### config.mk
export PLATFORM = asap7
export DESIGN_NAME = shift_add_ctrl
export DESIGN_NICKNAME = d
export VERILOG_FILES = /design/src/rtl/shift_add_pkg.sv /design/src/rtl/shift_add_ctrl_counter.sv /design/src/rtl/shift_add_ctrl.sv
export SDC_FILE = /design/constraint.sdc
export NUM_CORES = 1
export LEC_CHECK = 0
export BUFFER_PORTS_ARGS = -buffer_cell BUFx2_ASAP7_75t_R
export CORE_AREA = 1 1 5.1 5.3
export CORNER = BC
export DETAILED_ROUTE_END_ITERATION = 8
export DIE_AREA = 0 0 6.1 6.3
export PLACE_DENSITY = 0.67
export SLEW_MARGIN = 20
export SYNTH_ARGS = -nofsm -noshare
export SYNTH_HDL_FRONTEND = slang
export SYNTH_SLANG_ARGS = --single-unit
### constraint.sdc
# times in ps, capacitances in fF
create_clock -name clk -period 145 [get_ports clk]
set_input_delay 7.25 -clock clk [delete_from_list [all_inputs] [get_ports clk]]
set_output_delay 7.25 -clock clk [all_outputs]
set_load 5 [all_outputs]
### src/rtl/shift_add_pkg.sv
// Shared types for the shift-add multiplier controller.
// Holds the controller state encoding and the iteration-counter width helper.
// Optional build macro used by the controller: SHIFT_ADD_EARLY_EXIT_EN.
package shift_add_pkg;

  typedef enum logic [2:0] {
    IDLE,
    LOAD,
    TEST,
    ADD,
    SHIFT,
    DONE
  } state_t;

  // Bits needed to hold the values 0..n inclusive.
  function automatic int cnt_width(input int n);
    return $clog2(n + 1);
  endfunction

endpackage

### src/rtl/shift_add_ctrl_counter.sv
// Loadable up/down counter with saturation at both ends.
// load has priority over en; counts only when en is high.
// c_end flags that the next enabled step reaches the terminal value (0 down, all-ones up).
module shift_add_ctrl_counter #(
  parameter int N = 4
) (
  input  logic         clk,
  input  logic         rst,
  input  logic         load,
  input  logic         en,
  input  logic         up_down,
  input  logic [N-1:0] data_in,
  output logic [N-1:0] cnt,
  output logic         c_end
);

  // Load, then saturating count in the selected direction.
  always_ff @(posedge clk or posedge rst) begin
    if (rst) begin
      cnt <= '0;
    end else if (load) begin
      cnt <= data_in;
    end else if (en) begin
      if (up_down) begin
        if (cnt != '1) cnt <= cnt + N'(1);
      end else begin
        if (cnt != '0) cnt <= cnt - N'(1);
      end
    end
  end

  // Terminal-count lookahead for the current direction.
  always_comb begin
    c_end = 1'b0;
    if (up_down) c_end = (cnt == ~N'(1));
    else         c_end = (cnt == N'(1));
  end

endmodule

### src/rtl/shift_add_ctrl.sv
// Moore sequencer for a shift-add multiplier: LOAD, then per bit TEST/(ADD)/SHIFT, then DONE.
// LOAD..DONE takes 2 + 2*N + popcount(B) cycles; done is a one-cycle pulse.
// Accepts start only in IDLE (start_ready); SHIFT_ADD_EARLY_EXIT_EN finishes as soon as B == 0.
module shift_add_ctrl
  import shift_add_pkg::*;
#(
  parameter int N  = 4,
  parameter int CW = cnt_width(N)
) (
  input  logic          clk,
  input  logic          rst,
  input  logic          start_valid,
  output logic          start_ready,
  input  logic          q_lsb,
  input  logic          q_zero,
  output logic          ld_regs,
  output logic          add_en,
  output logic          shift_en,
  output logic          busy,
  output logic          done,
  output logic [CW-1:0] cnt
);

  state_t state;
  state_t next_state;
  logic   last_iter;

`ifndef SHIFT_ADD_EARLY_EXIT_EN
  // All N iterations always run, so the zero flag has no consumer here.
  logic unused_q_zero;
  assign unused_q_zero = q_zero;
`endif

  // Iterations remaining: loaded with N in LOAD, decremented once per SHIFT.
  shift_add_ctrl_counter #(
    .N(CW)
  ) u_iter_cnt (
    .clk     (clk),
    .rst     (rst),
    .load    (state == LOAD),
    .en      (state == SHIFT),
    .up_down (1'b0),
    .data_in (CW'(N)),
    .cnt     (cnt),
    .c_end   (last_iter)
  );

  // State register.
  always_ff @(posedge clk or posedge rst) begin
    if (rst) state <= IDLE;
    else     state <= next_state;
  end

  // Next-state and state-decoded outputs.
  always_comb begin
    next_state  = state;
    start_ready = 1'b0;
    ld_regs     = 1'b0;
    add_en      = 1'b0;
    shift_en    = 1'b0;
    busy        = 1'b1;
    done        = 1'b0;
    case (state)
      IDLE: begin
        start_ready = 1'b1;
        busy        = 1'b0;
        if (start_valid) next_state = LOAD;
      end
      LOAD: begin
        ld_regs    = 1'b1;
        next_state = TEST;
      end
      TEST: begin
`ifdef SHIFT_ADD_EARLY_EXIT_EN
        // Multiplicand already shifted into place, so P is final once B is empty.
        if (q_zero)     next_state = DONE;
        else if (q_lsb) next_state = ADD;
        else            next_state = SHIFT;
`else
        if (q_lsb) next_state = ADD;
        else       next_state = SHIFT;
`endif
      end
      ADD: begin
        add_en     = 1'b1;
        next_state = SHIFT;
      end
      SHIFT: begin
        shift_en   = 1'b1;
        next_state = last_iter ? DONE : TEST;
      end
      DONE: begin
        done       = 1'b1;
        next_state = IDLE;
      end
      default: next_state = IDLE;
    endcase
  end

endmodule

* After elaboration in Yosys (flattened, before gate mapping)
Cells that the tools add are included.
** Storage, ports and cells
- Output and inout port bits :: 9
- Bits of input ports :: 5
- Word-level logic and storage cells :: 28
- Register bits :: 6
** Cells by class
- Mux-type cells :: 13
- Add/subtract/negate cells :: 1
- Equal/unequal tests :: 7
- Reduce and logical (&&, ||, !) cells :: 5
** Operator list (count)
- $mux 3 :: 6
- $pmux 3 s5 :: 1
- $eq 3x1->1 const B :: 2
- $eq 3x2->1 const B :: 2
- $eq 3x3->1 const B :: 2
- $mux 1 :: 6
- $reduce_bool 2->1 :: 2
- $logic_not 3->1 :: 1
- $reduce_bool 3->1 :: 1
- $sub 3x1->3 const B :: 1
- $ne 2x2->1 const B :: 1
- $reduce_and 2->1 :: 1

* Longest topological paths before layout
Gate-level depths: netlist (run 1).
- Depth after elaboration :: 4
- Mapped depth :: 5

* Cells and area by module
Synthesis (run 1) repeated with hierarchy kept, for this count alone.
** Unflattened totals
- Cell total of the unflattened synthesis :: 63
- Area, all modules :: 7.844 µm²
** By module, submodules not included
- shift_add_ctrl_counter :: sequential area each 1.137 µm², cells an instance 38, area an instance 4.797 µm², times used 1
- shift_add_ctrl :: sequential area each 1.137 µm², cells an instance 25, area an instance 3.047 µm², times used 1

* Worst setup path after synthesis (run 1)
OpenSTA, ideal clock, no wires.
- Path kind :: register to register
- Start :: reg u_iter_cnt.cnt[0]
- End :: reg u_iter_cnt.cnt[1]
- Cell stages (with the launch flop) :: 4
- Library setup time :: 14.6 ps
- Arrival time :: 118.2 ps
- Slack :: 12.1 ps
- Required time :: 130.4 ps
- Period minus slack after synthesis :: 132.9 ps
- Cells stage by stage :: DFFASRHQNx1 INVx1 OA31x2 OA21x2
** Between the ends
- Word-level cells in the longest chain between the ends :: 4
- Elaborated cells between the ends (all ways) :: 7
- Those cells by class :: add/sub: 1; mux: 3; reduce/logical: 3
** RTL lines
- start, declared :: line shift_add_ctrl_counter.sv:13 : output logic [N-1:0] cnt,
- start signal, assigned :: line shift_add_ctrl_counter.sv:22 : cnt <= data_in;
- start signal, assigned :: line shift_add_ctrl_counter.sv:25 : if (cnt != '1) cnt <= cnt + N'(1);
- start signal, assigned :: line shift_add_ctrl_counter.sv:27 : if (cnt != '0) cnt <= cnt - N'(1);
- $sub 3x1->3 :: line shift_add_ctrl_counter.sv:27
- $mux 3 :: line shift_add_ctrl_counter.sv:27
- $mux 3 :: line shift_add_ctrl_counter.sv:23 : end else if (en) begin
- $mux 3 :: line shift_add_ctrl_counter.sv:21 : end else if (load) begin
Parallel ways exist; a longest one is shown, timed or not. The select of a mux whose other input is x is not followed.
A chain may end at the register's enable or synchronous reset.

* Worst setup path in the final report (run 1)
- Start :: reg state[1]
- End :: out add_en
** Between the ends
- Word-level cells in the longest chain between the ends :: 2
** RTL lines
- start, declared :: line shift_add_ctrl.sv:24 : state_t state;
- start signal, assigned :: line shift_add_ctrl.sv:51 : else state <= next_state;
- $eq 3x2->1 :: line shift_add_ctrl.sv:63 : case (state)
- $mux 1 :: line shift_add_ctrl.sv:63
- end, declared :: line shift_add_ctrl.sv:17 : output logic add_en,
No other way between the ends.

==> results of run 1 <==
-- worst reg2reg max path, delay by kind of cell, from the launching register on --
| kind | cells | stage delay [ps] |
|---|---|---|
| buffers and inverters | 1 | 22 |
| DFF | 1 | 54 |
| and+or+nand+nor | 3 | 50 |
-- cells in the final DEF, fill, tap and decap left out, types with 3 or more instances in the layout --
| cell type | Yosys | layout |
|---|---|---|
| BUFx3 | 0 | 15 |
| BUFx2 | 0 | 11 |
| INVx1 | 9 | 8 |
| DFFASRHQNx1 | 6 | 6 |
| TIEHIx1 | 1 | 6 |
| NAND2x1 | 4 | 3 |
| OA21x2 | 3 | 3 |
| AND4x2 | 3 | 3 |
| AND3x1 | 3 | 3 |
-- registers in the layout, indices dropped and copies added (netlist names) --
register        count
state               3
u_iter_cnt.cnt      3
-- what timing repair did --
item / 4_1_cts / 5_1_grt
pin swaps: 1 / 1
hold buffers: 2 / 0
setup endpoints to repair: 6 / 9
cloned: 0 / 0
setup buffers: 8 / 0
resized for setup: 9 / 2
hold endpoints to repair: 6 / 0
-- layout make-up --
| class | count | area (um^2) |
|---|---|---|
| multi-input combinational | 27 | 2.93 |
| tap | 30 | 0.875 |
| fill | 101 | 7.03 |
| timing repair buffer | 25 | 2.19 |
| clock buffer | 3 | 0.219 |
| tie | 6 | 0.262 |
| inverter | 11 | 0.627 |
| sequential | 6 | 2.27 |
-- power by group through the flow --
stage          combinational, mW  clock (mW)  sequential [mW]
6_report                   0.462      0.0479            0.124
2_1_floorplan              0.330           0            0.117
5_1_grt                    0.479      0.0504            0.125
3_3_place_gp               0.371           0            0.130
4_1_cts                    0.456      0.0481            0.123
3_5_place_dp               0.371           0            0.130
-- logic make-up (layout without fill, tap and decap cells) --
family | count (synthesis) | in the layout | synth area share [%]
flops | 6 | 6 | 36.5
buf+inv | 14 | 39 | 16.6
compound gates | 8 | 8 | 15.5
other cells | 1 | 6 | 0.703
simple gates | 19 | 19 | 30.7
-- Yosys cell counts (all sizes together) --
cell | n | area (um^2)
AND3 | 3 | 0.262
OA31 | 1 | 0.219
NAND2 | 4 | 0.350
AND4 | 3 | 0.350
OA21 | 3 | 0.306
OA211 | 2 | 0.233
DFFASRHQN | 6 | 2.27
AOI21 | 1 | 0.117
TIEHI | 1 | 0.0437
BUF | 3 | 0.437
OR2 | 1 | 0.117
AO21 | 1 | 0.0875
AND2 | 3 | 0.321
INV | 11 | 0.598
OR4 | 2 | 0.204
AND5 | 1 | 0.117
OR3 | 2 | 0.190
-- worst paths after layout --
kind | from | end | slack [ps] | cells after the start
max reg2reg | state[1]$_DFFE_PP0P_ | state[2]$_DFFE_PP0P_ | 5 | 4
max in group asynchronous | rst | u_iter_cnt.cnt[0]$_DFFE_PP0P_ | 125 | 4
max | state[1]$_DFFE_PP0P_ | add_en | -8 | 4
min in group clk | q_lsb | state[2]$_DFFE_PP0P_ | 11 | 4
min reg2reg | u_iter_cnt.cnt[2]$_DFFE_PP0P_ | u_iter_cnt.cnt[2]$_DFFE_PP0P_ | 57 | 2
min | rst | state[1]$_DFFE_PP0P_ | 10 | 4
-- layer usage --
layer  vias up  share of wire (%)
M3          29                 46
M1         212                  -
M2         282                 38
M4          10                8.5
M5           0                5.1
M6           0                  0
M7           -                  0
==> summary.txt, run 1 <==
Timing
  • Slew Viols, Final: 0
  • Final hold vios: 0
  • Actual slew at the worst max-slew pin: 41.5 ps
  • FMAX: 6.56 GHz
  • Normalized max-slew margin: 87.0%
  • Final TNS setup: -17.0 ps
  • Final period util: 105%
  • Final Setup Violations: 5
  • Worst setup margin: -7.54 ps
  • Worst Clk Skew: 0.987 ps
  • RSZ-0062 raised after global routing: true
  • Fin Hold WS: 9.95 ps
  • Clock period minus worst slack: 153 ps

Placed design
  • Post-DP HPWL: 87.7 um
  • GPL Wtd Cong: 0.509
  • Setup WS pre-CTS: 5.88 ps
  • Dpl cell area: 8.08 um^2
  • Number of instances in the placed design: 95
  • IO Port Bufs: 12

Global route
  • M3 Use GR: 8.06%
  • GR Layer Usage M2: 7.86%
  • Largest net degree at the start of global routing: 8
  • GRT Util Overall: 4.12%
  • GR M4 Demand/Resource: 1.15%
  • Busiest grt layer: M3
  • Total gr overflow: 0
  • Global-route wire length before repair: 196 um
  • Vias in the first global route: 519

Setup path
  • Required time worst endpoint: 138 ps
  • CP arrival: 145 ps
  • Most used cell, CP: BUFx3
  • CP delay by family, top: flip-flops
  • Crit path capture type: primary output
  • Crit-path slowest cell: DFFASRHQNx1
  • Critical setup path kind: reg2out
  • Worst Path Max Fanout: 5
  • CP startpoint kind: flop
  • CP bufs+invs: 3
  • CP peak stage delay: 55 ps
  • Worst-path cell chain: BUFx3 > INVx2 > AND3x1 > BUFx3

Layout
  • Area delta synth->final: 50.6%
  • Fin area: 9.37 um^2
  • Finished Layout Cells: 108
  • # nets final: 85
  • Share of post-route cells with drive strength above 1: 59.0%
  • Diodes inserted: 0
  • Final Util: 57.2%

Clock tree
  • Clock transition at path regs: 9 ps
  • H-Tree Depth: 1
  • CTS buffer count: 3
  • CTS root buffer: BUFx2
  • Worst-Skew Late Latency: 26 ps
  • CTS tree: built
  • Max Buffers Root-to-Sink: 2
  • Clk sinks: 6

Power
  • Worst vdd ir: 13900 uV
  • Switching Fraction: 43.6%
  • Reg power frac: 19.6%
  • Static leakage: 5.61 nW
  • Power Total: 635 uW
  • Pwr dens: 67700 nW/um^2
  • Internal power: 358 uW
  • Clock Power Share: 7.6%
  • Sw power: 277 uW
  • Comb pwr share: 72.9%

Run status
  • Status: complete, but fails checks
  • Violated checks: setup timing

Routing
  • Routed vias/inst: 4.94
  • Drt total wl: 117 um
  • First DRT Iteration DRCs: 1
  • Wire per inst: 1.08 um
  • Initial DRT Pass Iterations: 2
  • Routed Antenna Nets: 0
  • M3 Wirelength: 54 um
  • M2 WL: 45 um
  • Number of remaining DRC errors: 0
  • Via count: 533
  • WL M4: 10 um

Floorplan
  • Die W: 6.10 um
  • Chip height: 6.30 um
  • Core footprint: 16.4 um^2
  • Die ar.: 38.4 um^2
  • I/O pin cnt: 14
  • Initial core utilization: 38.0%
  • Site Rows: 15

Logic synthesis
  • Warnings from Yosys: 1
  • Post-Syn Area per Cell: 0.130 um^2
  • Register area share after synthesis: 36.5%
  • Mapped Area: 6.23 um^2
  • Synth cell types: 21
  • Synthesized flop and latch total: 6
  • Post-Syn Instances: 48

Hold path
  • Worst min path class: in2async

Flow run
  • Max Cap Viol: 0
No activity file was read; power rests on OpenSTA's default activity.
==> run 2: changes to the inputs <==
--- a/config.mk
+++ b/config.mk
@@ -10,6 +10,7 @@
 export CORNER = BC
 export DETAILED_ROUTE_END_ITERATION = 8
 export DIE_AREA = 0 0 6.1 6.3
+export MAX_ROUTING_LAYER = M5
 export PLACE_DENSITY = 0.67
 export SLEW_MARGIN = 20
 export SYNTH_ARGS = -nofsm -noshare
==> run 2 against run 1 <==
  * The run still ends with setup timing unresolved
  * Maximum frequency rose by 2.0%
  * Largest cell class unchanged
  * Global-route usage rose by 1.0 points
  * Core utilization rose by 0.44 points
  * First-iteration DRC count rose to 8.0 times the previous value
==> summary.txt, run 2 (synthesis gave the netlist of run 1 again) <==
Timing
  • Final Setup Violations: 3 (was 5)
  • Final hold vios: 0 (unchanged)
  • FMAX: 6.69 GHz (was 6.56 GHz)
  • RSZ-0062 raised after global routing: true (unchanged)
  • Fin Hold WS: 10.3 ps (was 9.95 ps)
  • Worst Clk Skew: 1.10 ps (was 0.987 ps)
  • Slew Viols, Final: 0 (unchanged)
  • Clock period minus worst slack: 149 ps (was 153 ps)
  • Worst setup margin: -4.48 ps (was -7.54 ps)
  • Final TNS setup: -11.0 ps (was -17.0 ps)
  • Final period util: 103% (was 105%)
  • Actual slew at the worst max-slew pin: 37.8 ps (was 41.5 ps)
  • Normalized max-slew margin: 88.2% (was 87.0%)

Setup path
  • CP startpoint kind: flop (unchanged)
  • Critical setup path kind: reg2out (unchanged)
  • CP arrival: 142 ps (was 145 ps)
  • Required time worst endpoint: 138 ps (about the same)
  • Worst Path Max Fanout: 5 (unchanged)
  • Crit path capture type: primary output (unchanged)

Placed design
  • Number of instances in the placed design: 95 (unchanged)
  • Post-DP HPWL: 86.4 um (was 87.7 um)
  • Dpl cell area: 8.08 um^2 (unchanged)
  • IO Port Bufs: 12 (unchanged)
  • GPL Wtd Cong: 0.566 (was 0.509)
  • Setup WS pre-CTS: 5.99 ps (was 5.88 ps)

Layout
  • Commonest non-fill, non-tap cell in the layout: BUFx2 (was BUFx3)
  • Finished Layout Cells: 107 (was 108)
  • Register area: 2.27 um^2 (unchanged)
  • Area delta synth->final: 51.7% (was 50.6%)
  • Biggest regs: state x3, u_iter_cnt.cnt x3 (unchanged)
  • Final Util: 57.6% (was 57.2%)
  • Fin area: 9.45 um^2 (was 9.37 um^2)
  • Commonest cells after routing, fill and taps aside: BUFx2 (13), BUFx3 (11), INVx1 (8), DFFASRHQNx1 (6), TIEHIx1 (6) (was BUFx3 (15), BUFx2 (11), INVx1 (8), DFFASRHQNx1 (6), TIEHIx1 (6))
  • Multi-input gate area: 3.05 um^2 (was 2.93 um^2)
  • Diodes inserted: 0 (unchanged)
  • Share of post-route cells with drive strength above 1: 58.4% (was 59.0%)
  • # nets final: 84 (was 85)
  • Filler cell count: 101 (unchanged)

Routing
  • Initial DRT Pass Iterations: 3 (was 2)
  • Routed Antenna Nets: 0 (unchanged)
  • First DRT Iteration DRCs: 8 (was 1)
  • Drt total wl: 111 um (was 117 um)
  • Via count: 501 (was 533)
  • Wire per inst: 1.04 um (was 1.08 um)
  • Routed vias/inst: 4.68 (was 4.94)
  • Number of remaining DRC errors: 0 (unchanged)

Run status
  • Violated checks: setup timing (unchanged)
  • Status: complete, but fails checks (unchanged)

Clock tree
  • CTS buffer count: 3 (unchanged)
  • H-Tree Depth: 1 (unchanged)
  • Max Buffers Root-to-Sink: 2 (unchanged)
  • CTS root buffer: BUFx2 (unchanged)
  • CTS tree: built (unchanged)
  • Clk sinks: 6 (unchanged)
  • Worst-Skew Late Latency: 26 ps (about the same)
  • Clock transition at path regs: 9 ps (about the same)

Power
  • Worst vdd ir: 18400 uV (was 13900 uV)
  • Pwr dens: 67600 nW/um^2 (was 67700 nW/um^2)
  • Power Total: 638 uW (was 635 uW)
  • Static leakage: 5.71 nW (was 5.61 nW)

Global route
  • Vias in the first global route: 501 (was 519)
  • GRT Util Overall: 5.14% (was 4.12%)
  • Largest net degree at the start of global routing: 9 (was 8)
  • Total gr overflow: 0 (unchanged)
  • Global-route wire length before repair: 194 um (was 196 um)

Floorplan
  • Core footprint: 16.4 um^2 (unchanged)
  • Die W: 6.10 um (unchanged)
  • Site Rows: 15 (unchanged)
  • I/O pin cnt: 14 (unchanged)
  • Initial core utilization: 38.0% (unchanged)
  • Die ar.: 38.4 um^2 (unchanged)
  • Chip height: 6.30 um (unchanged)

Flow run
  • Max Cap Viol: 0 (unchanged)

Hold path
  • Worst min path class: in2async (unchanged)
-- run 2: changes by cell type in the layout (fill, tap and decap cells not counted) --
cell and change:
BUFx3 -4, INVx4 +1, INVx3 -1, OR2x4 -1, AND2x4 +1, OR2x6 +1, BUFx6f +1, BUFx2 +2
AND2x2 -1
-- run 2: path summary, 6_finish.rpt --
check	from	end	slack [ps]	cells after the start
worst max-delay path	state[1]$_DFFE_PP0P_	shift_en	-4	4
worst min-delay path	rst	state[1]$_DFFE_PP0P_	10	4
worst max register to register	state[1]$_DFFE_PP0P_	u_iter_cnt.cnt[1]$_DFFE_PP0P_	-2	4
worst min register to register	u_iter_cnt.cnt[2]$_DFFE_PP0P_	u_iter_cnt.cnt[2]$_DFFE_PP0P_	57	2
max in group asynchronous	rst	u_iter_cnt.cnt[1]$_DFFE_PP0P_	124	4
min in group clk	q_lsb	state[2]$_DFFE_PP0P_	11	4
-- run 2: area by class of cell --
type / count / area share (%)
multi-input combinational: 27 / 32.3
sequential: 6 / 24.1
timing repair buffer: 24 / 22.5
tap: 30 / 9.26
inverter: 11 / 6.79
tie: 6 / 2.78
clock buffer: 3 / 2.31
-- run 2: metal layers --
layer  up-vias  share of wire [%]  global-route usage (%)  routed length, um
M1         210                  -                       -                  -
M2         255                 41                    8.39                 46
M3          27                 46                    7.89                 51
M4           9                7.2                   0.917                  8
M5           0                3.6                    2.07                  4
M6           0                  0                       -                  0
M7           -                  0                       -                  0
-- run 2: where the power goes --
group	switching, mW	internal (mW)
registers	0.0254	0.0967
clock network	0.0202	0.0274
logic	0.234	0.234
total	0.280	0.358
-- run 2: worst max-delay path, cell delays in order (launching register included) --
cell,delay (ps)
DFFASRHQNx1,53
BUFx3,21
AND2x4,15
AND2x4,13
BUFx6f,13
-- run 2: what timing repair did --
item / CTS / global route
setup endpoints to repair: 6 / 8
hold buffers: 2 / 0
hold endpoints to repair: 6 / 0
pin swaps: 2 / 1
setup buffers: 5 / 2
gates resized for setup: 11 / 3
